**src/rtl/seg_pkg.sv**
```systemverilog
// Shared constants for the multiplexed seven-segment scan driver: the active-low
// glyph table, the blank pattern and the slot-counter width helper.
package seg_pkg;

    localparam logic [7:0] SEG_OFF = 8'hFF;

    // Active-low {DP,G,F,E,D,C,B,A} glyphs for 0..F (DP bit left dark).
    localparam logic [7:0] SEG_TABLE [16] = '{
        8'hC0, 8'hF9, 8'hA4, 8'hB0, 8'h99, 8'h92, 8'h82, 8'hF8,
        8'h80, 8'h98, 8'h88, 8'h83, 8'hC6, 8'hA1, 8'h86, 8'h8E
    };

    function automatic int slot_width(input int n);
        return (n > 1) ? $clog2(n) : 1;
    endfunction

endpackage

```
**src/rtl/seg_hex_decode.sv**
```systemverilog
// Combinational nibble-to-segment decode with decimal point and blanking.
module seg_hex_decode
    import seg_pkg::*;
(
    input  logic [3:0] nibble_i,
    input  logic       dp_i,
    input  logic       blank_i,
    output logic [7:0] seg_o
);

    always_comb begin
        seg_o[7]   = ~dp_i;
        seg_o[6:0] = blank_i ? SEG_OFF[6:0] : SEG_TABLE[nibble_i][6:0];
    end

endmodule

```
**src/rtl/seg_scan_driver.sv**
```systemverilog
// Multiplexed seven-segment scanner: prescaler, slot counter, double-buffered
// display data, leading-zero blanking and PWM brightness on the anodes.
module seg_scan_driver
    import seg_pkg::*;
#(
    parameter int DIGITS   = 8,
    parameter int SCAN_DIV = 75000,
    parameter int BRIGHT_W = 4
) (
    input  logic                  clk,
    input  logic                  rst,
    input  logic                  load,
    input  logic [4*DIGITS-1:0]   data_in,
    input  logic [DIGITS-1:0]     dp_in,
    input  logic                  blank_lz,
    input  logic [BRIGHT_W-1:0]   bright,
    output logic [7:0]            SEG,
    output logic [DIGITS-1:0]     AN,
    output logic                  frame_start
);

    localparam int SLOT_W  = slot_width(DIGITS);
    localparam int PRESC_W = $clog2(SCAN_DIV);
    localparam int ON_W    = BRIGHT_W + 1 + $clog2(SCAN_DIV + 1);

    localparam logic [PRESC_W-1:0] PRESC_MAX = PRESC_W'(SCAN_DIV - 1);
    localparam logic [SLOT_W-1:0]  SLOT_MAX  = SLOT_W'(DIGITS - 1);

    logic [PRESC_W-1:0]  presc_q, presc_d;
    logic [SLOT_W-1:0]   slot_q, slot_d;
    logic [4*DIGITS-1:0] pend_data_q, pend_data_d, act_data_q, act_data_d;
    logic [DIGITS-1:0]   pend_dp_q, pend_dp_d, act_dp_q, act_dp_d;
    logic                pend_blz_q, pend_blz_d, act_blz_q, act_blz_d;
    logic [7:0]          seg_q, seg_d;
    logic [DIGITS-1:0]   an_q, an_d;
    logic                frame_q;

    logic                presc_wrap, frame_wrap;
    logic [SLOT_W-1:0]   sel;
    logic [ON_W-1:0]     on_cnt;
    logic                lit;
    logic [DIGITS-1:0]   nib_zero;
    logic [DIGITS-1:0]   lz_mask;
    logic                zero_run;
    logic                digit_blank;

    assign presc_wrap = (presc_q == PRESC_MAX);
    assign frame_wrap = presc_wrap && (slot_q == SLOT_MAX);
    assign sel        = SLOT_MAX - slot_q;

    always_comb begin
        presc_d = presc_wrap ? '0 : presc_q + 1'b1;
        slot_d  = slot_q;
        if (presc_wrap) begin
            slot_d = (slot_q == SLOT_MAX) ? '0 : slot_q + 1'b1;
        end
    end

    // Active copies from pending_d so a load on the wrap edge lands in the new frame.
    always_comb begin
        pend_data_d = pend_data_q;
        pend_dp_d   = pend_dp_q;
        pend_blz_d  = pend_blz_q;
        if (load) begin
            pend_data_d = data_in;
            pend_dp_d   = dp_in;
            pend_blz_d  = blank_lz;
        end
        act_data_d = act_data_q;
        act_dp_d   = act_dp_q;
        act_blz_d  = act_blz_q;
        if (frame_wrap) begin
            act_data_d = pend_data_d;
            act_dp_d   = pend_dp_d;
            act_blz_d  = pend_blz_d;
        end
    end

    for (genvar gi = 0; gi < DIGITS; gi++) begin : g_nib_zero
        assign nib_zero[gi] = (act_data_q[4*gi +: 4] == 4'd0);
    end

    // lz_mask[k]: nibble k and every nibble to its left are zero; nibble 0 never blanks.
    always_comb begin
        zero_run   = 1'b1;
        lz_mask    = '0;
        for (int i = DIGITS - 1; i >= 1; i--) begin
            zero_run   = zero_run && nib_zero[i];
            lz_mask[i] = zero_run;
        end
    end

    assign digit_blank = act_blz_q && lz_mask[sel];

    always_comb begin
        on_cnt = (({{(ON_W-BRIGHT_W){1'b0}}, bright} + ON_W'(1)) * ON_W'(SCAN_DIV)) >> BRIGHT_W;
    end

    assign lit = ({{(ON_W-PRESC_W){1'b0}}, presc_q} < on_cnt);

    always_comb begin
        an_d = '1;
        if (lit) begin
            an_d[sel] = 1'b0;
        end
    end

    seg_hex_decode u_decode (
        .nibble_i (act_data_q[{sel, 2'b00} +: 4]),
        .dp_i     (act_dp_q[sel]),
        .blank_i  (digit_blank),
        .seg_o    (seg_d)
    );

    always_ff @(posedge clk) begin
        if (rst) begin
            presc_q     <= '0;
            slot_q      <= '0;
            pend_data_q <= '0;
            pend_dp_q   <= '0;
            pend_blz_q  <= 1'b0;
            act_data_q  <= '0;
            act_dp_q    <= '0;
            act_blz_q   <= 1'b0;
            seg_q       <= SEG_OFF;
            an_q        <= '1;
            frame_q     <= 1'b0;
        end else begin
            presc_q     <= presc_d;
            slot_q      <= slot_d;
            pend_data_q <= pend_data_d;
            pend_dp_q   <= pend_dp_d;
            pend_blz_q  <= pend_blz_d;
            act_data_q  <= act_data_d;
            act_dp_q    <= act_dp_d;
            act_blz_q   <= act_blz_d;
            seg_q       <= seg_d;
            an_q        <= an_d;
            frame_q     <= frame_wrap;
        end
    end

    assign SEG         = seg_q;
    assign AN          = an_q;
    assign frame_start = frame_q;

endmodule

```
**config.mk**
```make
export PLATFORM = asap7
export DESIGN_NAME = seg_scan_driver
export DESIGN_NICKNAME = d
export VERILOG_FILES = /design/src/rtl/seg_pkg.sv /design/src/rtl/seg_hex_decode.sv /design/src/rtl/seg_scan_driver.sv
export SDC_FILE = /design/constraint.sdc
export NUM_CORES = 1
export LEC_CHECK = 0
export BUFFER_PORTS_ARGS = -buffer_cell BUFx2_ASAP7_75t_R
export CAP_MARGIN = 20
export CORE_MARGIN = 3
export CORE_UTILIZATION = 45
export CORNER = BC
export CTS_CLUSTER_SIZE = 16
export DETAILED_ROUTE_END_ITERATION = 16
export GPL_ROUTABILITY_DRIVEN = 0
export PLACE_DENSITY = 0.74
export SLEW_MARGIN = 25
export SYNTH_ARGS = -nofsm -noshare
export SYNTH_HDL_FRONTEND = slang
export SYNTH_SLANG_ARGS = --single-unit
export TNS_END_PERCENT = 20
```
**constraint.sdc**
```tcl
# times in ps, capacitances in fF
create_clock -name clk -period 350 [get_ports clk]
set_input_delay 17.5 -clock clk [delete_from_list [all_inputs] [get_ports clk]]
set_output_delay 17.5 -clock clk [all_outputs]
set_load 1 [all_outputs]
```
==> results of run 1 <==
how the worst min path moves through the flow:
| stage | to | from | cells past startpoint |
|---|---|---|---|
| 6_report | pend_data_q[24] | data_in[24] | 6 |
| 5_1_grt | pend_data_q[24] | data_in[24] | 6 |
| 2_1_floorplan | pend_blz_q | blank_lz | 3 |
| 4_1_cts | pend_dp_q[5] | dp_in[5] | 6 |
| 3_3_place_gp | act_dp_q[4] | act_dp_q[4] | 1 |
| 3_5_place_dp | act_dp_q[3] | act_dp_q[3] | 1 |
per-stage QoR:
stage,hold WS [ps],utilization [%],power [W],cell area [sq um]
after floorplan,32.89,-,0.0006332,87.54
after global placement,34.46,49.02,0.0006511,91.84
after detailed placement,34.71,49.02,0.0006525,91.84
after CTS,3.537,56.29,0.001399,105.5
after global routing,4.247,56.29,0.001422,105.5
final,6.506,56.29,0.001394,105.5
timing repair:
action,4_1_cts,5_1_grt
resized for setup,0,0
hold buffers,94,0
setup buffers,0,0
hold endpoints to repair,83,0
power breakdown:
part           switching (W)  internal (W)  leakage, nW
clock network       0.000240      0.000494         6.29
logic              0.0000629     0.0000671         44.1
registers         0.00000495      0.000526         19.0
kinds of logic (layout without fill, tap and decap cells):
logic type / count (synthesis) / in the layout / share of synthesized area [%]
AO/OA/AOI/OAI: 178 / 178 / 23.23
adder cells (fa/ha/maj): 3 / 3 / 0.4497
flip-flops: 119 / 119 / 39.64
AND/OR/NAND/NOR: 240 / 240 / 25.17
buffers and inverters: 138 / 285 / 9.111
XOR/XNOR: 13 / 13 / 2.398
layer usage:
metal	share of wire, %	track usage (%)	vias up
M1	-	-	2600
M2	37	10.61	3342
M3	49	10.42	243
M4	8.8	2.407	59
M5	5.2	1.889	0
M6	0	0	0
M7	0	0	-
final cells by class:
cell class,instances,share of cell area (%)
Clock buffer,24,5.516
Clock inverter,8,0.8987
Inverter,88,3.650
Multi-Input combinational cell,434,42.54
Sequential cell,119,32.90
Tap cell,100,2.765
Timing Repair Buffer,165,11.72
critical path, stage by stage, from the launching register on:
cell      delay, ps
DFFHQNx1         56
INVx1            16
OR4x1            26
OR4x1            38
OR3x1            29
OR2x2            23
BUFx3            48
AOI22x1          28
cell usage in the layout (no fill, tap or decap), types with 4 or more instances in the layout:
master / instances
BUFx2: 158
DFFHQNx1: 119
INVx1: 88
NAND2x1: 76
AO21x1: 72
OR2x2: 52
AOI22x1: 42
AND3x1: 30
OR3x1: 21
AND2x2: 21
OA211x2: 21
BUFx10: 16
OA21x2: 12
AND4x1: 9
NOR2x1: 9
OR4x1: 8
XNOR2x2: 8
AO221x1: 8
NAND3x1: 8
AO22x1: 7
OAI21x1: 6
XOR2x2: 4
AOI21x1: 4
INVx5: 4
BUFx24: 4
BUFx6f: 4
sequential cells by signal, indices dropped and copies added (netlist names):
signal and count:
pend_dp_q 8, presc_q 17, act_blz_q 1, act_dp_q 8, pend_blz_q 1, act_data_q 32
SEG 8, AN 8, slot_q 3, pend_data_q 32, frame_start 1
==> metrics.yaml, run 1 <==
status: "completed"
synth.avg_cell_area_sq_um: 0.1267
drt_first_iter_violations: 164
multi_input_comb_area_sq_um: 44.86
crit_fanout: 43
synth_cells: 691
finalWirelength_um: 1702
cp-end-kind: "flop"
initial_utilization_pct: 46.72
maxSlewHeadroom_pct: 46.92
antenna_left: 0
worst_pin_slew_ps: 169.9
reg2regPathDepth: 7
cp-startpoint: "presc_q[14]"
fp.dieH_um: 19.95
dp.final_hpwl_um: 1236
powerDensity_mw_per_mm2: 13220
timing.final.setup_violations: 0
synth_area_sq_um: 87.54
hold_violations: 0
synth_top_cell_area_share_pct: 39.64
seq_area_frac_synth_pct: 39.64
via_count: 6244
h-tree-depth: 4
num_rows: 50
grt_pass1_vias: 5948
grt_max_degree: 44
finalCritPeriodShare_pct: 89.51
drt-m2-wl_um: 631
rr_startpoint: "presc_q[14]"
yosysMostFrequentCell: "DFFHQNx1"
fillers: 886
cp-endpoint: "act_data_q[6]"
clk_latency_ps: 61
clkSlewWorstSetupHoldPaths_ps: 11
drt_first_pass_iters: 4
synth_nets: 739
setup_tns_ps: 0
rsz0062_at_grt: "no"
synthArstFlopShare_pct: 0
rr_endpoint: "act_data_q[6]"
coreArea_sq_um: 187.4
crit_required_ps: 395
max_freq_mhz: 3192
numCtsBuffers: 17
synthTopCellsByCount: "DFFHQNx1, INVx1, NAND2x1, AO21x1, OR2x2"
yosys_warnings: 1
period_minus_slack_ps: 313.3
wl_m3_um: 832
antennaDiodeCount: 0
drv_slew: 0
crit_type: "flop to flop"
seq_area_sq_um: 34.70
clockBufferDepth: 2
r2r_slack_ps: 37
synth_ff_type: "DFFHQNx1"
num-nets-final: 873
peakVddDrop_uv: 4936
grt_use_total_pct: 5.200
drc: 0
areaGrowthSynthToFinish_pct: 20.47
placedCellCount: 812
cts_root_buffer: "BUFx4"
synth_seq_cells: 119
finalNonFillerCells: 938
vias_per_cell: 6.657
gr-total-overflow: 0
clock-sinks: 119
drive_gt1_share_pct: 38.42
port_buffers: 64
netlist-cell-type-count: 34
synthTopCellsByArea: "DFFHQNx1, NAND2x1, AO21x1"
finClkSkew_ps: 3.263
grt_pass1_wl_um: 2758
leakage_nw: 69.37
worstHoldPathType: "input port to flop"
route.detailed.wl_per_inst_um: 1.814
synth_area_leader_cell: "DFFHQNx1"
cts_tree: "done"
setup_ws_ps: 36.70
place_ws_ps: 57.14
wl_m4_um: 150
die_w_um: 19.95
die_area_sq_um: 397.9
boundaryPins: 65
cp-start-kind: "flop"
cp.arrival_ps: 359
drv_cap: 0
Note: power is estimated with default switching activity, not from simulation.
==> inputs of run 2 (changes only) <==
--- a/config.mk
+++ b/config.mk
@@ -7,13 +7,15 @@
 export LEC_CHECK = 0
 export BUFFER_PORTS_ARGS = -buffer_cell BUFx2_ASAP7_75t_R
 export CAP_MARGIN = 20
+export CELL_PAD_IN_SITES_DETAIL_PLACEMENT = 2
+export CELL_PAD_IN_SITES_GLOBAL_PLACEMENT = 2
 export CORE_MARGIN = 3
-export CORE_UTILIZATION = 45
+export CORE_UTILIZATION = 42
 export CORNER = BC
 export CTS_CLUSTER_SIZE = 16
 export DETAILED_ROUTE_END_ITERATION = 16
 export GPL_ROUTABILITY_DRIVEN = 0
-export PLACE_DENSITY = 0.74
+export PLACE_DENSITY_LB_ADDON = 0.1
 export SLEW_MARGIN = 25
 export SYNTH_ARGS = -nofsm -noshare
 export SYNTH_HDL_FRONTEND = slang
==> metrics.yaml, run 2 (synthesized netlist as in run 1, its figures left out) <==
status: "completed"
numCtsBuffers: 17  # unchanged
final_cell_mix: "BUFx2, DFFHQNx1, INVx1"
drt_first_iter_violations: 150  # -8.5%
hold_depth: 6  # unchanged
seq_area_sq_um: 34.70  # unchanged
rr_startpoint: "presc_q[14]"
setup_tns_ps: 0  # unchanged
num-nets-final: 865  # -0.92%
cp.arrival_ps: 331  # -27 ps
num_rows: 52  # +4.0%
hold_violations: 0  # unchanged
peakVddDrop_uv: 3350  # -32%
route.detailed.wl_per_inst_um: 2.247  # +24%
postCtsSetupBuffers: 0  # unchanged
p_int_w: 0.0009315  # -14%
finalWirelength_um: 2099  # +23%
hold_end: "pend_dp_q[4]"
cp-start-kind: "flop"
placedCellCount: 820  # +0.99%
coreArea_sq_um: 201.7  # +7.6%
wl_m4_um: 133  # -11%
drive_gt1_share_pct: 37.83  # -0.59 points
finClkSkew_ps: 4.020  # +0.7562 ps
grt_use_total_pct: 6.060  # +0.86 points
fp.dieH_um: 20.44  # +2.5%
reg2regPathDepth: 7  # unchanged
h-tree-depth: 4  # unchanged
drv_cap: 0  # unchanged
port_buffers: 64  # unchanged
design_area_sq_um: 104.0  # -1.4%
via_count: 6319  # +1.2%
maxSlewHeadroom_pct: 49.12  # +2.2 points
worst_pin_slew_ps: 162.8  # -7.037 ps
seqPwrFrac_pct: 42.0  # +3.9 points
cp-end-kind: "flop"
timing.final.setup_violations: 0  # unchanged
fillers: 1375  # +55%
p_clk_share_pct: 47.7  # -4.9 points
areaGrowthSynthToFinish_pct: 18.84
min-delay-start: "dp_in[4]"
setup_ws_ps: 66.52  # +29.82 ps
drt-m2-wl_um: 817  # +29%
crit_required_ps: 398  # +2 ps
grt_pass1_vias: 6402  # +7.6%
grt_max_degree: 47  # +6.8%
largestRegisters: "act_data_q (32), pend_data_q (32), presc_q (17)"
rsz0062_at_grt: "no"
max_freq_mhz: 3528  # +11%
cts_root_buffer: "BUFx4"
clk_latency_ps: 62  # about the same
clock-sinks: 119  # unchanged
period_minus_slack_ps: 283.5  # -29.82 ps
r2r_slack_ps: 67  # +30 ps
cts_tree: "done"
drc: 0  # unchanged
mostFrequentLayoutCell: "BUFx2"
wl_m3_um: 1077  # +29%
die_area_sq_um: 417.6  # +5.0%
boundaryPins: 65  # unchanged
crit_fanout: 29  # -33%
leakage_nw: 67.46  # -2.7%
vias_per_cell: 6.766  # +1.6%
drt_first_pass_iters: 4  # unchanged
final_core_util_pct: 51.58  # -4.7 points
gr-total-overflow: 0  # unchanged
finalCritPeriodShare_pct: 80.99  # -8.5 points
power_frac_comb_pct: 10.3  # +1.0 points
die_w_um: 20.44  # +2.5%
p_sw_w: 0.0003323  # +8.1%
drv_slew: 0  # unchanged
cp-startpoint: "presc_q[14]"
grt_pass1_wl_um: 3282  # +19%
clkSlewWorstSetupHoldPaths_ps: 14  # +2 ps
worstHoldPathType: "input port to flop"
dp.final_hpwl_um: 1415  # +15%
post_dp_cell_area_sq_um: 92.19  # +0.38%
antenna_left: 0  # unchanged
crit_type: "flop to flop"
rr_endpoint: "act_data_q[23]"
multi_input_comb_area_sq_um: 44.86  # unchanged
powerDensity_mw_per_mm2: 12150  # -8.1%
finalNonFillerCells: 934  # -0.43%
initial_utilization_pct: 43.41  # -3.3 points
clockBufferDepth: 2  # unchanged
place_ws_ps: 68.34  # +11.20 ps
ctsResizeCount: 0  # unchanged
antennaDiodeCount: 0  # unchanged
netSwitchingFraction_pct: 26.29  # +4.2 points
==> run 2: cell types whose count changed in the layout (fill, tap and decap cells not counted), sizes merged <==
cell | previous run | this run
INV | 95 | 98
BUF | 189 | 176
CKINVDC | 1 | 3
==> run 2: worst max-delay path: stages, from the launching register on <==
cell and delay (ps):
DFFHQNx1 57, INVx1 17, OR4x1 26, OR4x1 39, OR3x1 29, OR2x2 23, BUFx3 42, AOI22x1 23
==> run 2: how the worst max path moves through the flow <==
stage                                end
final                     act_data_q[23]
after global routing      act_data_q[19]
after detailed placement           AN[5]
after floorplan              presc_q[16]
after CTS                 act_data_q[22]
after global placement             AN[3]
==> run 2: timing repair <==
action / CTS / global route
setup endpoints to repair: 0 / 0
endpoints found under the hold margin: 82 / 0
hold buffers: 82 / 0
==> run 2: final cells by class <==
cell class,count,area share (%)
multi-input combinational,434,43.13
clock buffer,19,3.728
clock inverter,13,1.906
tap,104,2.915
inverter,88,3.700
sequential,119,33.36
timing repair buffer,157,11.27
==> run 2: stage by stage <==
stage,hold slack [ps],total power [W]
2_1_floorplan,32.89,0.0006332
3_3_place_gp,34.83,0.0006524
3_5_place_dp,35.10,0.0006548
4_1_cts,3.467,0.001267
5_1_grt,3.175,0.001295
6_report,5.867,0.001264
==> run 2: power groups by stage <==
| stage | sequential, W | combinational (W) | clock (W) |
|---|---|---|---|
| floorplan | 0.000545 | 0.0000880 | 0 |
| global placement | 0.000546 | 0.000107 | 0 |
| finish | 0.000531 | 0.000130 | 0.000603 |
| global route | 0.000531 | 0.000136 | 0.000628 |
| CTS | 0.000531 | 0.000129 | 0.000608 |
| detailed placement | 0.000546 | 0.000109 | 0 |
==> run 2: routing by layer <==
metal	part of all wire, %	vias up	GRT usage (%)
M1	-	2583	-
M3	51	171	12.89
M6	0	0	0
M7	0	-	0
M2	39	3511	12.11
M5	3.3	0	1.773
M4	6.3	54	2.519
==> inputs of run 3 (changes only) <==
--- a/config.mk
+++ b/config.mk
@@ -10,7 +10,7 @@
 export CELL_PAD_IN_SITES_DETAIL_PLACEMENT = 2
 export CELL_PAD_IN_SITES_GLOBAL_PLACEMENT = 2
 export CORE_MARGIN = 3
-export CORE_UTILIZATION = 42
+export CORE_UTILIZATION = 35
 export CORNER = BC
 export CTS_CLUSTER_SIZE = 16
 export DETAILED_ROUTE_END_ITERATION = 16
==> constraint.sdc (replaced) <==
# times in ps, capacitances in fF
create_clock -name clk -period 230 [get_ports clk]
set_input_delay 11.5 -clock clk [delete_from_list [all_inputs] [get_ports clk]]
set_output_delay 11.5 -clock clk [all_outputs]
set_load 1 [all_outputs]
==> metrics.yaml, run 3 (synthesized netlist as in run 1, its figures left out) <==
gr-max-usage-layer: "M3"
cp_slowest_cell: "DFFHQNx1"
drive_gt1_share_pct: 43.45  # +5.6 points
reg2regPathDepth: 9  # +2
areaGrowthSynthToFinish_pct: 27.50
power.total_w: 0.001975  # +56%
fillers: 1586  # +15%
cp_slowest_stage_delay_ps: 43  # -14 ps
peakVddDrop_uv: 5817  # +74%
maxSlewHeadroom_pct: 74.69  # +26 points
status: "completed"
hold_end: "pend_data_q[8]"
gr-total-overflow: 0  # unchanged
cp-end-kind: "flop"
min-delay-start: "data_in[8]"
period_minus_slack_ps: 229.3  # -54.17 ps
clockBufferDepth: 2  # unchanged
r2r_slack_ps: 0.7  # -66 ps
worstHoldPathType: "input port to flop"
antennaDiodeCount: 0  # unchanged
vias_per_cell: 6.488  # -4.1%
clkSlewWorstSetupHoldPaths_ps: 11  # -2 ps
drt_first_pass_iters: 4  # unchanged
timing.final.setup_violations: 0  # unchanged
num-nets-final: 944  # +9.1%
crit_type: "flop to flop"
grt_max_degree: 39  # -17%
dp.final_hpwl_um: 1567  # +11%
cp.arrival_ps: 279  # -52 ps
hold_slack_ps: 1.487  # -4.380 ps
drc: 0  # unchanged
drt_first_iter_violations: 170  # +13%
drv_cap: 0  # unchanged
die_area_sq_um: 475.9  # +14%
multi_input_comb_area_sq_um: 44.88  # about the same
coreArea_sq_um: 242.7  # +20%
final_cell_mix: "BUFx2, DFFHQNx1, INVx1"
h-tree-depth: 4  # unchanged
leakage_nw: 77.66  # +15%
hold_depth: 6  # unchanged
worst_pin_slew_ps: 81.01  # -81.82 ps
m3_usage_pct: 11.36  # -1.5 points
grt_pass1_wl_um: 3434  # +4.6%
grtUsagem4_pct: 2.097  # -0.42 points
powerDensity_mw_per_mm2: 17700  # +46%
rr_endpoint: "AN[7]"
grt_use_total_pct: 5.430  # -0.63 points
drv_slew: 0  # unchanged
port_buffers: 64  # unchanged
fp.dieH_um: 21.81  # +6.7%
setup_tns_ps: 0  # unchanged
cp-start-kind: "flop"
post_dp_cell_area_sq_um: 97.53  # +5.8%
die_w_um: 21.81  # +6.7%
finClkSkew_ps: 3.853  # -0.1662 ps
boundaryPins: 65  # unchanged
antenna_left: 0  # unchanged
seq_area_sq_um: 34.72  # about the same
rr_startpoint: "presc_q[15]"
cts_root_buffer: "BUFx4"
rsz0062_at_grt: "yes"
initial_utilization_pct: 36.07  # -7.3 points
ctsResizeCount: 0  # unchanged
via_count: 6637  # +5.0%
crit_required_ps: 280  # -118 ps
use_m2_pct: 11.35  # -0.77 points
crit_path_cell_trace: "BUFx6f, AO21x1, AND3x1, AOI21x1, AO32x1, OR4x1, OR4x1, BUFx6f, NAND3x1"
num_rows: 57  # +9.6%
route.detailed.wl_per_inst_um: 2.094  # -6.8%
largestRegisters: "act_data_q (32), pend_data_q (32), presc_q (17)"
crit_fanout: 8  # -72%
numCtsBuffers: 17  # unchanged
max_freq_mhz: 4361  # +24%
finalWirelength_um: 2142  # +2.0%
clock-sinks: 119  # unchanged
mostFrequentLayoutCell: "BUFx2"
cts_tree: "done"
finalCritPeriodShare_pct: 99.70  # +19 points
design_area_sq_um: 111.6  # +7.3%
grt_pass1_vias: 6727  # +5.1%
clk_latency_ps: 62  # about the same
hold_violations: 0  # unchanged
[run 3: changes by cell type in the layout (fill, tap and decap cells not counted), sizes merged]
cell and change:
BUF +81, CKINVDC -2
[run 3: area by class of cell]
| class | count | area share [%] |
|---|---|---|
| clock buffer | 21 | 3.971 |
| multi-input combinational | 434 | 40.21 |
| inverter | 88 | 3.449 |
| sequential | 119 | 31.10 |
| tap | 114 | 2.978 |
| clock inverter | 11 | 1.097 |
| timing repair buffer | 236 | 17.19 |
[run 3: worst max path at each step]
stage                startpoint           to  slack (ps)  cells past startpoint
floorplan            presc_q[0]  presc_q[16]         -11                      7
global placement      bright[3]        AN[0]           2                     10
detailed placement    bright[3]        AN[7]         0.6                     10
CTS                 presc_q[15]        AN[7]         0.6                      9
global route        presc_q[15]        AN[2]          -5                      9
finish              presc_q[15]        AN[7]         0.7                      9
[run 3: routing by layer]
layer / wire, um / up-vias / part of all wire (%)
M5: 52 / 0 / 2.4
M3: 1082 / 162 / 51
M4: 123 / 67 / 5.7
M2: 884 / 3666 / 41
M1: - / 2742 / -
M6: 0 / 0 / 0
M7: 0 / - / 0
[run 3: worst max-delay path, delay by kind of cell (launching register included)]
family          cells  cell delay, ps
flops               1              43
buf+inv             2              37
compound gates      3              46
simple gates        4              88
[run 3: where the power goes]
part | total [W] | leakage [nW] | switching [W] | internal (W)
combinational | 0.000220 | 53.6 | 0.000103 | 0.000117
sequential | 0.000807 | 19.1 | 0.00000696 | 0.000800
clock | 0.000948 | 5.03 | 0.000374 | 0.000574
[run 3: timing repair]
item | CTS | global route
hold buffers | 109 | 3
setup buffers | 0 | 3
endpoints found under the hold margin | 84 | 3
endpoints found under the setup margin | 0 | 32
[run 3: stage by stage]
step / setup slack (ps) / instances / util (%)
5_1_grt: -4.518 / 1023 / 45.99
4_1_cts: 0.5955 / 1017 / 45.79
3_5_place_dp: 0.5647 / 876 / 40.19
6_report: 0.6949 / 1023 / 45.99
2_1_floorplan: -11.23 / 691 / -
3_3_place_gp: 2.398 / 876 / 40.19
